--- config.mk ---
export PLATFORM = ihp-sg13g2
export DESIGN_NAME = ram_stream_loader
export DESIGN_NICKNAME = d
export VERILOG_FILES = /design/src/rtl/ram_stream_loader.sv
export SDC_FILE = /design/constraint.sdc
export NUM_CORES = 1
export LEC_CHECK = 0
export BUFFER_PORTS_ARGS = -buffer_cell sg13g2_buf_4
export CAP_MARGIN = 20
export CORE_MARGIN = 20
export CORE_UTILIZATION = 45
export DETAILED_ROUTE_END_ITERATION = 10
export PLACE_DENSITY = 0.72
export SLEW_MARGIN = 5
export SYNTH_ARGS = -nofsm -noshare
export SYNTH_HDL_FRONTEND = slang
export SYNTH_SLANG_ARGS = --single-unit
--- constraint.sdc ---
create_clock -name clk -period 4.6 [get_ports clk]
set_clock_uncertainty 0.1 [all_clocks]
set_input_delay 0.46 -clock clk [delete_from_list [all_inputs] [get_ports clk]]
set_output_delay 0.46 -clock clk [all_outputs]
set_load 0.02 [all_outputs]
--- src/rtl/ram_stream_loader.sv ---
// Loads a valid/ready word stream into a single-port RAM, keeps a running checksum and
// optionally reads the block back to confirm the sum.
module ram_stream_loader #(
  parameter int unsigned ADDR_W = 15,
  parameter int unsigned DATA_W = 16
) (
  input  logic              clk,
  input  logic              rst_n,
  input  logic              start,
  input  logic [ADDR_W-1:0] base,
  input  logic [ADDR_W-1:0] count,
  input  logic              verify_en,
  input  logic              s_valid,
  input  logic [DATA_W-1:0] s_data,
  output logic              s_ready,
  output logic [ADDR_W-1:0] ram_addr,
  output logic [DATA_W-1:0] ram_in,
  output logic              ram_ld,
  input  logic [DATA_W-1:0] ram_out,
  output logic              busy,
  output logic              done,
  output logic              err,
  output logic [DATA_W-1:0] checksum
);

  // The RAM holds 2^(ADDR_W-1) words; the address MSB is never driven.
  localparam int unsigned PW = ADDR_W - 1;
  localparam logic [ADDR_W-1:0] MaxCount = {1'b1, {PW{1'b0}}};
  localparam logic [PW-1:0]     AddrOne  = {{(PW-1){1'b0}}, 1'b1};
  localparam logic [ADDR_W-1:0] CntOne   = {{PW{1'b0}}, 1'b1};

  typedef enum logic [1:0] {StIdle, StLoad, StVerify, StDone} state_e;

  state_e            state_q, state_d;
  logic [PW-1:0]     addr_q, addr_d;
  logic [PW-1:0]     base_q, base_d;
  logic [ADDR_W-1:0] len_q, len_d;
  logic [ADDR_W-1:0] rem_q, rem_d;
  logic              vfy_q, vfy_d;
  logic [DATA_W-1:0] csum_q, csum_d;
  logic [DATA_W-1:0] rsum_q, rsum_d;
  logic              err_q, err_d;

  logic [ADDR_W-1:0] cnt_clamped;
  logic [DATA_W-1:0] rd_sum;
  logic              unused_base_msb;

  assign unused_base_msb = base[ADDR_W-1];
  assign cnt_clamped     = (count > MaxCount) ? MaxCount : count;
  assign rd_sum          = rsum_q + ram_out;

  always_ff @(posedge clk) begin
    if (!rst_n) begin
      state_q <= StIdle;
      addr_q  <= '0;
      base_q  <= '0;
      len_q   <= '0;
      rem_q   <= '0;
      vfy_q   <= 1'b0;
      csum_q  <= '0;
      rsum_q  <= '0;
      err_q   <= 1'b0;
    end else begin
      state_q <= state_d;
      addr_q  <= addr_d;
      base_q  <= base_d;
      len_q   <= len_d;
      rem_q   <= rem_d;
      vfy_q   <= vfy_d;
      csum_q  <= csum_d;
      rsum_q  <= rsum_d;
      err_q   <= err_d;
    end
  end

  always_comb begin
    state_d  = state_q;
    addr_d   = addr_q;
    base_d   = base_q;
    len_d    = len_q;
    rem_d    = rem_q;
    vfy_d    = vfy_q;
    csum_d   = csum_q;
    rsum_d   = rsum_q;
    err_d    = err_q;
    s_ready  = 1'b0;
    ram_ld   = 1'b0;
    ram_addr = '0;
    ram_in   = '0;
    busy     = 1'b0;
    done     = 1'b0;

    // Outputs are forced low while reset is asserted so an abort never writes.
    if (rst_n) begin
      unique case (state_q)
        StIdle: begin
          if (start) begin
            base_d  = base[PW-1:0];
            addr_d  = base[PW-1:0];
            len_d   = cnt_clamped;
            rem_d   = cnt_clamped;
            vfy_d   = verify_en;
            csum_d  = '0;
            rsum_d  = '0;
            err_d   = 1'b0;
            state_d = (cnt_clamped == '0) ? StDone : StLoad;
          end
        end
        StLoad: begin
          s_ready  = 1'b1;
          ram_ld   = s_valid;
          ram_addr = {1'b0, addr_q};
          ram_in   = s_data;
          busy     = 1'b1;
          if (s_valid) begin
            csum_d = csum_q + s_data;
            addr_d = addr_q + AddrOne;
            rem_d  = rem_q - CntOne;
            if (rem_q == CntOne) begin
              if (vfy_q) begin
                state_d = StVerify;
                addr_d  = base_q;
                rem_d   = len_q;
                rsum_d  = '0;
              end else begin
                state_d = StDone;
              end
            end
          end
        end
        StVerify: begin
          ram_addr = {1'b0, addr_q};
          busy     = 1'b1;
          rsum_d   = rd_sum;
          addr_d   = addr_q + AddrOne;
          rem_d    = rem_q - CntOne;
          if (rem_q == CntOne) begin
            err_d   = (rd_sum != csum_q);
            state_d = StDone;
          end
        end
        StDone: begin
          done    = 1'b1;
          state_d = StIdle;
        end
        default: state_d = StIdle;
      endcase
    end
  end

  assign checksum = rst_n ? csum_q : '0;
  assign err      = rst_n & err_q;

endmodule

Yosys cells after proc, flatten, opt, wreduce, memory -nomap -nowiden
Index checks and enable logic that the tools add are counted.
{"block": "totals", "ff_bits": 94, "inputBits": 67, "elab_cells": 78, "output_inout_bits": 52}
{"block": "op_classes", "n_bitwise": 1, "n_eq_ne": 10, "mux": 41, "addsub": 4, "reduce_logical": 12, "order_cmp": 1}
{"op": "16-bit 2-to-1 mux", "count": 8}
{"op": "14-bit 2-to-1 mux", "count": 6}
{"op": "15-bit 2-to-1 mux", "count": 5}
{"op": "16-bit one-hot mux with 3 select lines", "count": 1}
{"op": "15-bit one-hot mux with 3 select lines", "count": 1}
{"op": "14-bit one-hot mux with 3 select lines", "count": 1}
{"op": "16-bit adder", "count": 2}
{"op": "16-bit one-hot mux with 2 select lines", "count": 1}
{"op": "16-bit != test", "count": 1}
{"op": "15-bit by 1-bit == test with 1-bit output (second input constant)", "count": 1}
{"op": "15-bit > comparator (second input constant)", "count": 1}
{"op": "15-bit zero test", "count": 1}
{"op": "15-bit by 1-bit subtractor with 15-bit output (second input constant)", "count": 1}
{"op": "14-bit by 1-bit adder with 14-bit output (second input constant)", "count": 1}
{"op": "1-bit 2-to-1 mux", "count": 11}
{"op": "2-bit 2-to-1 mux", "count": 5}
{"op": "2-bit != test (second input constant)", "count": 5}
{"op": "3-bit AND reduction", "count": 3}
{"op": "2-bit one-hot mux with 4 select lines", "count": 1}
{"op": "5-bit AND reduction", "count": 1}
{"op": "2-bit == test (second input constant)", "count": 2}
{"op": "4-bit AND reduction", "count": 1}
{"op": "2-bit nonzero test", "count": 2}
{"op": "3-bit nonzero test", "count": 1}
{"op": "6 further kinds", "count": 6}

Longest topological paths before layout
Gate-level depths: netlist (run 1).
{"block": "depth", "ltp_word": 6, "ltp_mapped": 15, "depth_no_buf": 11}

Worst setup path before layout (run 1)
No wires, ideal clock.
{"block": "synth_timing", "path_type": "input -> register", "from": "input s_data[0]", "to": "register csum_q[15]", "setup_ps": 119, "setup_slack_ps": 2508, "n_path_buf": 1, "t_required_ps": 4381, "stages": 12, "arrival_time_ps": 1873, "path_cell_list": "nand2_2 > o21ai_1 > a221oi_1 > buf_4 > nand4_1 > nand4_1 > a21oi_2 > nor4_1 > nor4_2 > nand4_1 > mux2_1 > nand3b_1"}
{"block": "synth_between", "elab_chain_cells": 3}
{"item": "from (decl)", "line": "14", "text": "input logic [DATA_W-1:0] s_data,"}
{"item": "16-bit adder", "line": "116", "text": "csum_d = csum_q + s_data;"}
{"item": "16-bit 2-to-1 mux", "line": "115", "text": "if (s_valid) begin"}
{"item": "16-bit one-hot mux with 2 select lines", "line": "95", "text": "unique case (state_q)"}
{"item": "to (signal assigned)", "line": "70", "text": "csum_q <= csum_d;"}
{"item": "to (decl)", "line": "40", "text": "logic [DATA_W-1:0] csum_q, csum_d;"}
No other way between the ends. The select of a mux whose other input is x is not followed.
A chain may end at the register's enable or synchronous reset.

Worst setup path after layout (run 1)
{"block": "layout_timing", "from": "register rem_q[0]", "to": "register addr_q[7]"}
{"block": "layout_between", "elab_chain_cells": 4}
{"item": "from (decl)", "line": "38", "text": "logic [ADDR_W-1:0] rem_q, rem_d;"}
{"item": "from (signal assigned)", "line": "68", "text": "rem_q <= rem_d;"}
{"item": "15-bit by 1-bit == test with 1-bit output", "line": "119", "text": "if (rem_q == CntOne) begin"}
{"item": "14-bit 2-to-1 mux", "line": "119"}
{"item": "14-bit 2-to-1 mux", "line": "115"}
{"item": "14-bit one-hot mux with 3 select lines", "line": "95"}
{"item": "to (signal assigned)", "line": "65", "text": "addr_q <= addr_d;"}
{"item": "to (decl)", "line": "35", "text": "logic [PW-1:0] addr_q, addr_d;"}
No other way between the ends. The select of a mux whose other input is x is not followed.

==> results of run 1 <==
[registers in the layout, indices dropped and copies added, names as in the netlist]
signal   flops
err_q        1
vfy_q        1
csum_q      16
state_q      2
len_q       15
rsum_q      16
base_q      14
addr_q      14
rem_q       15
[metrics by stage]
step | utilization | hold WS (ns) | setup WS [ns] | power [uW] | std cells
after floorplan | - | 0.171 | 2.51 | 1390 | 1051
after global placement | 0.540 | 0.188 | 2.03 | 1480 | 1138
after detailed placement | 0.540 | 0.192 | 2.02 | 1490 | 1138
after CTS | 0.568 | 0.200 | 2.05 | 2260 | 1157
after global routing | 0.568 | 0.213 | 1.85 | 2330 | 1157
final | 0.568 | 0.198 | 2.07 | 2250 | 1157
[cell usage after synthesis (2+ instances only)]
library cell  count  area (um2)
a21o_1           20         254
a21oi_1          92         835
a221oi_1         16         232
a22oi_1          50         542
and2_1           53         481
and3_1            4        50.8
and4_1            2        29.0
buf_1            72         523
buf_2             6        54.4
buf_4             9         131
buf_8             3        70.8
dfrbpq_1         94        4600
inv_1            29         158
mux2_1            5        90.7
nand2_1          76         552
nand2_2           2        21.8
nand2b_1         17         154
nand3_1          34         308
nand3b_1          5        63.5
nand4_1          11         120
nor2_1          121         878
nor2b_1          17         154
nor3_1           33         299
nor4_1           12         131
o21ai_1          95         862
or2_1            10        90.7
or3_1             4        50.8
xnor2_1          40         581
xor2_1           17         247
[worst register-to-register path, stage by stage (launching register included)]
cell and delay, ns:
dfrbpq_1 0.27, inv_1 0.06, nor4_1 0.20, and4_1 0.31, nand2_1 0.19, nor2_1 0.32
buf_1 0.22, buf_1 0.18, buf_1 0.21, a22oi_1 0.15, o21ai_1 0.06, a22oi_1 0.08
nor2_1 0.07
[power by group through the flow]
stage | logic (uW) | registers (uW) | clock network [uW]
6_report | 291 | 1190 | 772
3_3_place_gp | 283 | 1200 | 0
5_1_grt | 324 | 1190 | 815
4_1_cts | 290 | 1190 | 786
3_5_place_dp | 288 | 1200 | 0
2_1_floorplan | 202 | 1180 | 0
[area by class of cell]
class	count	area (um2)
Multi-Input combinational cell	741	7110
Clock buffer	17	749
Fill cell	1558	11800
Tie cell	95	689
Sequential cell	94	4600
Timing Repair Buffer	178	2130
Inverter	30	169
Clock inverter	2	10.9
[kinds of logic (layout without fill, tap and decap cells)]
group	Yosys count	after routing
multiplexers	5	5
XOR/XNOR	57	57
flip-flops	94	94
AND/OR/NAND/NOR	405	405
AO/OA/AOI/OAI	274	274
buffers and inverters	121	227
other	2	95
[metal layers]
metal	part of all wire	vias to the layer above	track usage
Metal3	0.44	181	0.139
Metal5	0.0023	-	0
Metal2	0.53	3043	0.216
Metal1	-	3667	-
Metal4	0.030	5	0.00124
[path summary, 6_finish.rpt]
| path | to | depth (start not counted) | slack [ns] |
|---|---|---|---|
| worst max-delay path | addr_q[7] | 12 | 2.07 |
| worst max register to register | addr_q[7] | 12 | 2.07 |
| worst min register to register | base_q[9] | 2 | 0.20 |
| worst min-delay path | base_q[9] | 2 | 0.20 |
==> run metrics, run 1 <==
detailed-route via count=6896; Seq/Total Area, Yosys=0.362; crit path from=rem_q[0]; Overflow after GRT=0; commonest non-fill, non-tap cell in the layout=nor2_1; htree depth=4; Cell variety after synth=38; Worst Setup End Kind=flop; synthesized area per cell=13.3 um2; #FFs+latches synth=94; post-synthesis mux area share=0.00713; CTS sink cnt=94; io pins=119; worst rel slew slack=0.776; CP Data Arrival Time=2.60 ns; setup bufs post-CTS=0; Placed Area=14700 um2; Net Sw Frac=0.199; Final Critical Period=2.53 ns; Starting Density=0.467; area delta synth->final=21.6%; Max Slew Vio Count=0; CTS Buffer Depth=2; Hold Crit Start=base_q[9]; Setup crit start kind=flop; max cap viols=0; nets=1224; Final setup viols=0; most frequent cells in the layout=121 x nor2_1, 116 x buf_4, 95 x o21ai_1; maximum fanout along the worst path=8; Clock power frac=0.343; Final Hold Viols=0; PwrDens=146 nW/um2; post-synthesis compound-gate area fraction=0.215; failing checks=max-fanout violations; mean number of vias per cell=5.96; Metal2 wire length=14.8 mm; max-fanout violation count=1; drt first-iter violations=362; delay-heaviest family, CP=simple AND/OR/NAND/NOR gates; P_sw=447 uW; unrepaired setup endpoints after global routing=false; Primary FF master, synth=dfrbpq_1; delay of the slowest critical-path stage=0.32 ns; vias in the first global route=6763; XOR/XNOR Fraction of Synth Area=0.0651; synth warn=1; HP Class=flop to flop; wire length on Metal3=12.4 mm; status=finished with violations; Root Driver=buf_8; Setup TNS=0 ns; GPL Wtd Cong=0.515; Final HPWL DP=22.5 mm; CP max stage cell=nor2_1; CTS buffer count=17; post-CTS resize count=0; die area=43300 um2; Mapped Cells=958; WL final=28.1 mm; clock tree from TritonCTS=done; share of cells above drive strength 1=0.121; main combinational cell family by area after synthesis=simple AND/OR/NAND/NOR gates; post-route cell area=15500 um2; drt wl/cell=24.3 um; port bufs=116; Metal4 wire len=837 um; initial antenna violation count=0; reg2reg start=rem_q[0]; first-pass GRT wire length=43.5 mm; Synth Cell Area=12700 um2; Least-Margin Pin Slew=0.561 ns; hold_buf cts=0; final period utilization=0.550; router iterations before antenna repair=5; Die Span X=208 um; Req. time, crit path=4.67 ns; Buffers & Inverters on Critical Path=4; peak supply drop=1940 uV; Core ar.=27200 um2; largest net degree at the start of global routing=17; Int Power=1800 uW; # Taps=0; gr usage total=0.0871; combinational share of power=0.129; Rows=43; sequential share of power=0.528; crit path cell chain=inv_1, nor4_1, and4_1, nand2_1, nor2_1, buf_1, buf_1, buf_1, a22oi_1, o21ai_1, a22oi_1, nor2_1; CP Class=flop to flop; most frequent CP cell=buf_1; Die Y-Extent=208 um; Antenna Nets Post-Route=0; leakage=0.819 uW; CTS clock-pin slew for the worst setup and hold paths=0.03 ns; Antenna Cells=0; Worst-Skew Late Latency=0.30 ns; Fmax=396 MHz; DRC Markers=0; synthesized-area fraction occupied by and/or/nand/nor cells=0.271
No activity file was read; power rests on OpenSTA's default activity.
==> inputs of run 2 (changes only) <==
- ABC_AREA: unset -> 1
- clock period: 4.6 -> 2.36 ns (I/O delays scaled with it)
==> run metrics, run 2 <==
max-fanout violation count=1 (unchanged); leakage=0.731 uW (-11%); share of cells above drive strength 1=0.151 (+0.0300); CTS Buffer Depth=2 (unchanged); Antenna Cells=0 (unchanged); Setup TNS=0 ns (unchanged); PwrDens=447 nW/um2 (+210%); Final Hold Viols=0 (unchanged); Worst-Skew Late Latency=0.30 ns (about the same); Synth Cell Area=11800 um2 (-7.1%); htree depth=4 (unchanged); WL final=26.0 mm (-7.6%); first-pass GRT wire length=41.4 mm (-4.8%); gr usage total=0.0858 (-0.00126); worst reg2reg path endpoint=csum_q[14]; final cell count without fillers=1199 (+3.6%); clock tree from TritonCTS=done; Final setup viols=0 (unchanged); Buffers & Inverters on Critical Path=2 (-2); Synth top area share=0.390 (+0.0278); nets=1266 (+3.4%); slack of the worst reg-to-reg path=0.20 ns (-1.87 ns); HP Class=input port to flop; Req. time, crit path=2.44 ns (-2.23 ns); mean number of vias per cell=5.40 (-9.4%); reg2reg start=csum_q[0]; Rows=42 (-2.3%); final period utilization=0.913 (+0.364); CP max stage cell=dfrbpq_1; Seq/Total Area, Yosys=0.390 (+0.0278); Least-Margin Pin Slew=0.362 ns (-0.198 ns); R2R depth=24 (+12); Die Span X=202 um (-2.9%); commonest non-fill, non-tap cell in the layout=nand2_1; hold_buf cts=0 (unchanged); Overflow after GRT=0 (unchanged); maximum fanout along the worst path=4 (-4); worst rel slew slack=0.855 (+0.0791); Hold Crit Start=count[2]; die area=40800 um2 (-5.8%); Max Slew Vio Count=0 (unchanged); Mapped Cells=953 (-0.52%); largest registers=csum_q (16), rsum_q (16); end of the worst hold path=len_q[2]; CTS buffer count=17 (unchanged); Antenna Nets Post-Route=0 (unchanged); Setup crit start kind=flop; GPL Wtd Cong=0.524 (+1.8%); detailed-route via count=6474 (-6.1%); largest net degree at the start of global routing=17 (unchanged); post-route cell area=15100 um2 (-2.5%); Placed Area=14300 um2 (-2.8%); synth top area cells=dfrbpq_1 39%, nand2_1 11%, nor2_1 6.4%; DR top layer=Metal5; Fmax=464 MHz (+17%); peak supply drop=9730 uV (+400%); drt wl/cell=21.6 um (-11%); CP Data Arrival Time=2.23 ns (-0.37 ns); area delta synth->final=27.6%; delay of the slowest critical-path stage=0.22 ns (-0.10 ns); crit path cell chain=nand2_2, inv_1, nand2_2, o21ai_1, nand2_2, o21ai_1, nand2_2, o21ai_1, nand2_2, nand3_1, nand3_1, nand2_2, nand3_1, nand2_2, nand3_1, nand2_2, inv_2, nand2_2, nand3b_1, nand2b_2, nand2_2, nand2b_1, nand3_1, nand2_1; delay-heaviest family, CP=simple AND/OR/NAND/NOR gates; vias in the first global route=6695 (-1.0%); io pins=119 (unchanged); Final Critical Period=2.16 ns (-0.373 ns); wire length on Metal3=11.5 mm (-7.2%); Cell variety after synth=31 (-18%); initial antenna violation count=0 (unchanged); max cap viols=0 (unchanged); synth warn=1 (unchanged); status=finished with violations; Filler Cells Inserted=1514 (-2.8%); failing checks=max-fanout violations; #FFs+latches synth=94 (unchanged); Final HPWL DP=21.5 mm (-4.6%); port bufs=116 (unchanged); largest area contributor in the netlist=dfrbpq_1; Worst Hold Depth=3 (+1); Starting Density=0.460 (-0.00725); CTS clock-pin slew for the worst setup and hold paths=0.03 ns (about the same); DRC Markers=0 (unchanged); Primary FF master, synth=dfrbpq_1; # Taps=0 (unchanged); most frequent CP cell=nand2_2; CTS sink cnt=94 (unchanged); Post-synth top cells=182 x nand2_1, 137 x inv_1, 104 x nor2_1; Die Y-Extent=202 um (-2.9%); router iterations before antenna repair=7 (+2); unrepaired setup endpoints after global routing=false; Core ar.=25700 um2 (-5.7%); most frequent cells in the layout=180 x nand2_1, 139 x inv_1, 116 x buf_4; Total Power=6740 uW (+200%); Metal2 wire length=13.7 mm (-7.1%); drt first-iter violations=271 (-25%); CP Class=flop to flop; top-count cell post-synth=nand2_1; synthesized area per cell=12.4 um2 (-6.7%); Cells after DPL=1179 (+3.6%); Root Driver=buf_8; Worst Setup End Kind=flop; Metal4 wire len=692 um (-17%)
==> run 2: cell types whose count changed after synthesis, moves of 19 or more <==
cell     delta
a21oi_1    -19
a22oi_1    -36
and2_1     -48
buf_1      -30
inv_1     +108
nand2_1   +106
nand2_2    +31
nand3_1    +27
nor3_1     -20
o21ai_1    -28
xnor2_1    -29
==> run 2: timing repair <==
| action | 4_1_cts | 5_1_grt |
|---|---|---|
| resized for setup | 0 | 4 |
| setup buffers | 0 | 1 |
| endpoints found under the setup margin | 0 | 10 |
==> run 2: per-layer routing <==
metal / GRT usage / vias up
Metal5: 0 / -
Metal4: 0.000108 / 6
Metal3: 0.140 / 132
Metal2: 0.211 / 2774
Metal1: - / 3562
==> run 2: final cells by class <==
class,count,area [um2],share of cell area
multi-input combinational,676,6130,0.407
sequential,94,4610,0.306
clock inverter,2,10.9,0.000722
clock buffer,17,749,0.0497
inverter,138,753,0.0500
timing repair buffer,177,2130,0.141
tie,95,689,0.0457
==> run 2: worst register-to-register path: stages (launching register included) <==
cell and delay, ns:
dfrbpq_1 0.22, nand2_2 0.09, inv_1 0.05, nand2_2 0.06
o21ai_1 0.08, nand2_2 0.08, o21ai_1 0.08, nand2_2 0.08
o21ai_1 0.10, nand2_2 0.07, nand3_1 0.06, nand3_1 0.10
nand2_2 0.06, nand3_1 0.13, nand2_2 0.07, nand3_1 0.09
nand2_2 0.06, inv_2 0.04, nand2_2 0.03, nand3b_1 0.13
nand2b_2 0.06, nand2_2 0.04, nand2b_1 0.04, nand3_1 0.08
nand2_1 0.05
==> run 2: cells by family after synthesis <==
| group | Yosys count | share of synthesized area |
|---|---|---|
| xor+xnor | 32 | 0.0393 |
| simple gates | 457 | 0.319 |
| buf+inv | 181 | 0.0903 |
| compound gates | 187 | 0.160 |
| other cells | 2 | 0.00123 |
| flops | 94 | 0.390 |
==> run 2: per-stage QoR <==
| stage | setup slack, ns | hold WS, ns | utilization |
|---|---|---|---|
| finish | 0.205 | 0.0255 | 0.587 |
| global route | 0.00392 | 0.0137 | 0.587 |
| CTS | 0.128 | 0.000705 | 0.586 |
| detailed placement | 0.0864 | 0.182 | 0.557 |
| global placement | 0.137 | 0.176 | 0.557 |
| floorplan | 0.432 | 0.166 | - |
==> run 2: how the worst max path moves through the flow <==
stage,slack (ns),endpoint,depth (start not counted),from
after detailed placement,0.09,err_q,25,ram_out[0]
final,0.20,csum_q[14],24,csum_q[0]
after CTS,0.13,ram_addr[3],8,state_q[1]
after global placement,0.14,err_q,25,ram_out[0]
after global routing,0.004,err_q,24,rsum_q[1]
after floorplan,0.43,err_q,24,ram_out[0]
==> run 2: power by group <==
part	internal, uW	switching [uW]	total, uW
combinational	833	1430	2270
sequential	2760	211	2970
clock	1020	487	1500
total	4610	2130	6740
==> inputs of run 3 (changes only) <==
- CORE_UTILIZATION: 45 -> 35
- PLACE_DENSITY: 0.72 -> 0.58
==> run metrics, run 3 (same netlist as run 2, synthesis figures left out) <==
Core ar.=32600 um2 (+27%); Die Y-Extent=224 um (+11%); Int Power=4600 uW (-0.15%); Cells after DPL=1175 (-0.34%); reg2reg start=rsum_q[0]; Setup crit start kind=flop; DRC Markers=0 (unchanged); CTS Buffer Depth=2 (unchanged); commonest non-fill, non-tap cell in the layout=nand2_1; vias in the first global route=6786 (+1.4%); first-pass GRT wire length=42.2 mm (+1.9%); peak supply drop=16500 uV (+70%); register area=4610 um2 (unchanged); P_sw=2140 uW (+0.36%); Rows=47 (+12%); WL final=26.9 mm (+3.8%); Root Driver=buf_8; Placed Area=14300 um2 (-0.20%); Max Slew Vio Count=0 (unchanged); io pins=119 (unchanged); detailed-route via count=6446 (-0.43%); Multi-input gate area=6130 um2 (-0.12%); Filler Cells Inserted=2096 (+38%); drt wl/cell=22.5 um (+4.0%); Net Sw Frac=0.318 (+0.00107); crit path from=rsum_q[0]; Post-Place Setup Slack=0.0850 ns (-0.00142 ns); CP Data Arrival Time=2.22 ns (about the same); Antenna Nets Post-Route=0 (unchanged); unrepaired setup endpoints after global routing=true; R2R depth=24 (unchanged); Overflow after GRT=0 (unchanged); Worst Hold Depth=3 (unchanged); Final Hold Viols=0 (unchanged); Starting Density=0.363 (-0.0973); max cap viols=0 (unchanged); Fmax=466 MHz (+0.41%); combinational share of power=0.335 (about the same); Die Span X=224 um (+11%); port bufs=116 (unchanged); worst reg2reg path endpoint=err_q; most frequent cells in the layout=182 x nand2_1, 138 x inv_1, 116 x buf_4; HP Class=input port to flop; status=finished with violations; # Taps=0 (unchanged); htree depth=4 (unchanged); PwrDens=447 nW/um2 (about the same); share of cells above drive strength 1=0.150 (-0.000583); Total Power=6740 uW (about the same); worst rel slew slack=0.860 (+0.00416); largest net degree at the start of global routing=17 (unchanged); clock tree from TritonCTS=done; gr usage total=0.0720 (-0.0138); CTS sink cnt=94 (unchanged); final cell count without fillers=1197 (-0.17%); post-route cell area=15100 um2 (about the same); end of the worst hold path=len_q[6]; maximum fanout along the worst path=4 (unchanged); area delta synth->final=27.5% (about the same); Clock power frac=0.225 (+0.002); nets=1264 (-0.16%); Worst-Skew Late Latency=0.30 ns (about the same); initial antenna violation count=0 (unchanged); router iterations before antenna repair=4 (-3); Least-Margin Pin Slew=0.352 ns (-0.0104 ns); max-fanout violation count=1 (unchanged); CTS clock-pin slew for the worst setup and hold paths=0.03 ns (about the same); drt first-iter violations=261 (-3.7%); slack of the worst reg-to-reg path=0.21 ns (about the same); Hold Crit Start=count[6]; failing checks=max-fanout violations; CP Class=flop to flop; mean number of vias per cell=5.39 (-0.27%); final period utilization=0.909 (-0.00377); largest registers=csum_q (16), rsum_q (16); Final setup viols=0 (unchanged); sequential share of power=0.440 (about the same); CTS buffer count=17 (unchanged); Worst Setup Slack, final=0.214 ns (+0.00890 ns); die area=50000 um2 (+23%); GPL Wtd Cong=0.521 (-0.52%); leakage=1.15 uW (+58%); Final HPWL DP=22.4 mm (+4.2%); hold_ws=0.0322 ns (+0.00669 ns); Antenna Cells=0 (unchanged); Req. time, crit path=2.43 ns (about the same); Worst Setup End Kind=flop; Final Critical Period=2.15 ns (-0.00890 ns)
-- run 3: changes by cell type in the layout (fill, tap and decap cells not counted), sizes merged --
cell,before,now
buf,194,191
dlygate4sd3,0,1
-- run 3: critical path, stage by stage, from the launching register on --
cell and delay [ns]:
dfrbpq_2 0.20, nand2_2 0.06, o21ai_1 0.13, nand2_1 0.09
nand2_2 0.06, nand2_2 0.05, nand2_2 0.05, nand2_2 0.05
nand2_2 0.05, nand2_2 0.06, nand2_2 0.04, nand3_1 0.14
nand3_1 0.10, nand3_1 0.18, nand2b_2 0.06, nand2_2 0.06
xor2_1 0.12, nand2b_2 0.05, nand2_2 0.04, nor2_1 0.06
nand2_1 0.07, nor2_2 0.06, nand2_2 0.06, nand2_2 0.04
a21oi_2 0.04
-- run 3: per-stage QoR --
stage | util | TNS (ns)
after floorplan | - | 0
after global placement | 0.438 | 0
after detailed placement | 0.438 | 0
after CTS | 0.462 | 0
after global routing | 0.462 | -0.0482
final | 0.462 | 0
-- run 3: metal layers --
metal	wire (um)	vias up	GRT usage
Metal1	-	3554	-
Metal2	14000	2828	0.166
Metal3	12500	64	0.125
Metal4	412	0	0.00113
Metal5	0	-	0
-- run 3: worst max-delay path by stage --
stage                     slack, ns     endpoint  depth (start not counted)
final                          0.21        err_q                         24
after global routing          -0.01  ram_addr[6]                          8
after detailed placement       0.08        err_q                         25
after CTS                      0.11       ram_ld                          7
after floorplan                0.43        err_q                         24
after global placement         0.11        err_q                         25
-- run 3: power groups by stage --
stage	Combinational, uW	Sequential [uW]	Clock [uW]
after global placement	2250	2980	0
after detailed placement	2260	2980	0
after global routing	2550	3000	1620
final	2260	2960	1520
after CTS	2270	2960	1560
after floorplan	1600	2890	0
-- run 3: area by class of cell --
| cell class | instances | area share |
|---|---|---|
| Sequential cell | 94 | 0.306 |
| Tie cell | 95 | 0.0458 |
| Clock inverter | 2 | 0.000723 |
| Multi-Input combinational cell | 676 | 0.407 |
| Timing Repair Buffer | 175 | 0.141 |
| Clock buffer | 17 | 0.0497 |
| Inverter | 138 | 0.0501 |
-- run 3: what timing repair did --
action,4_1_cts,5_1_grt
setup buffers,0,2
hold buffers,1,0
endpoints found under the hold margin,1,0
setup endpoints to repair,0,14
resized for setup,0,3
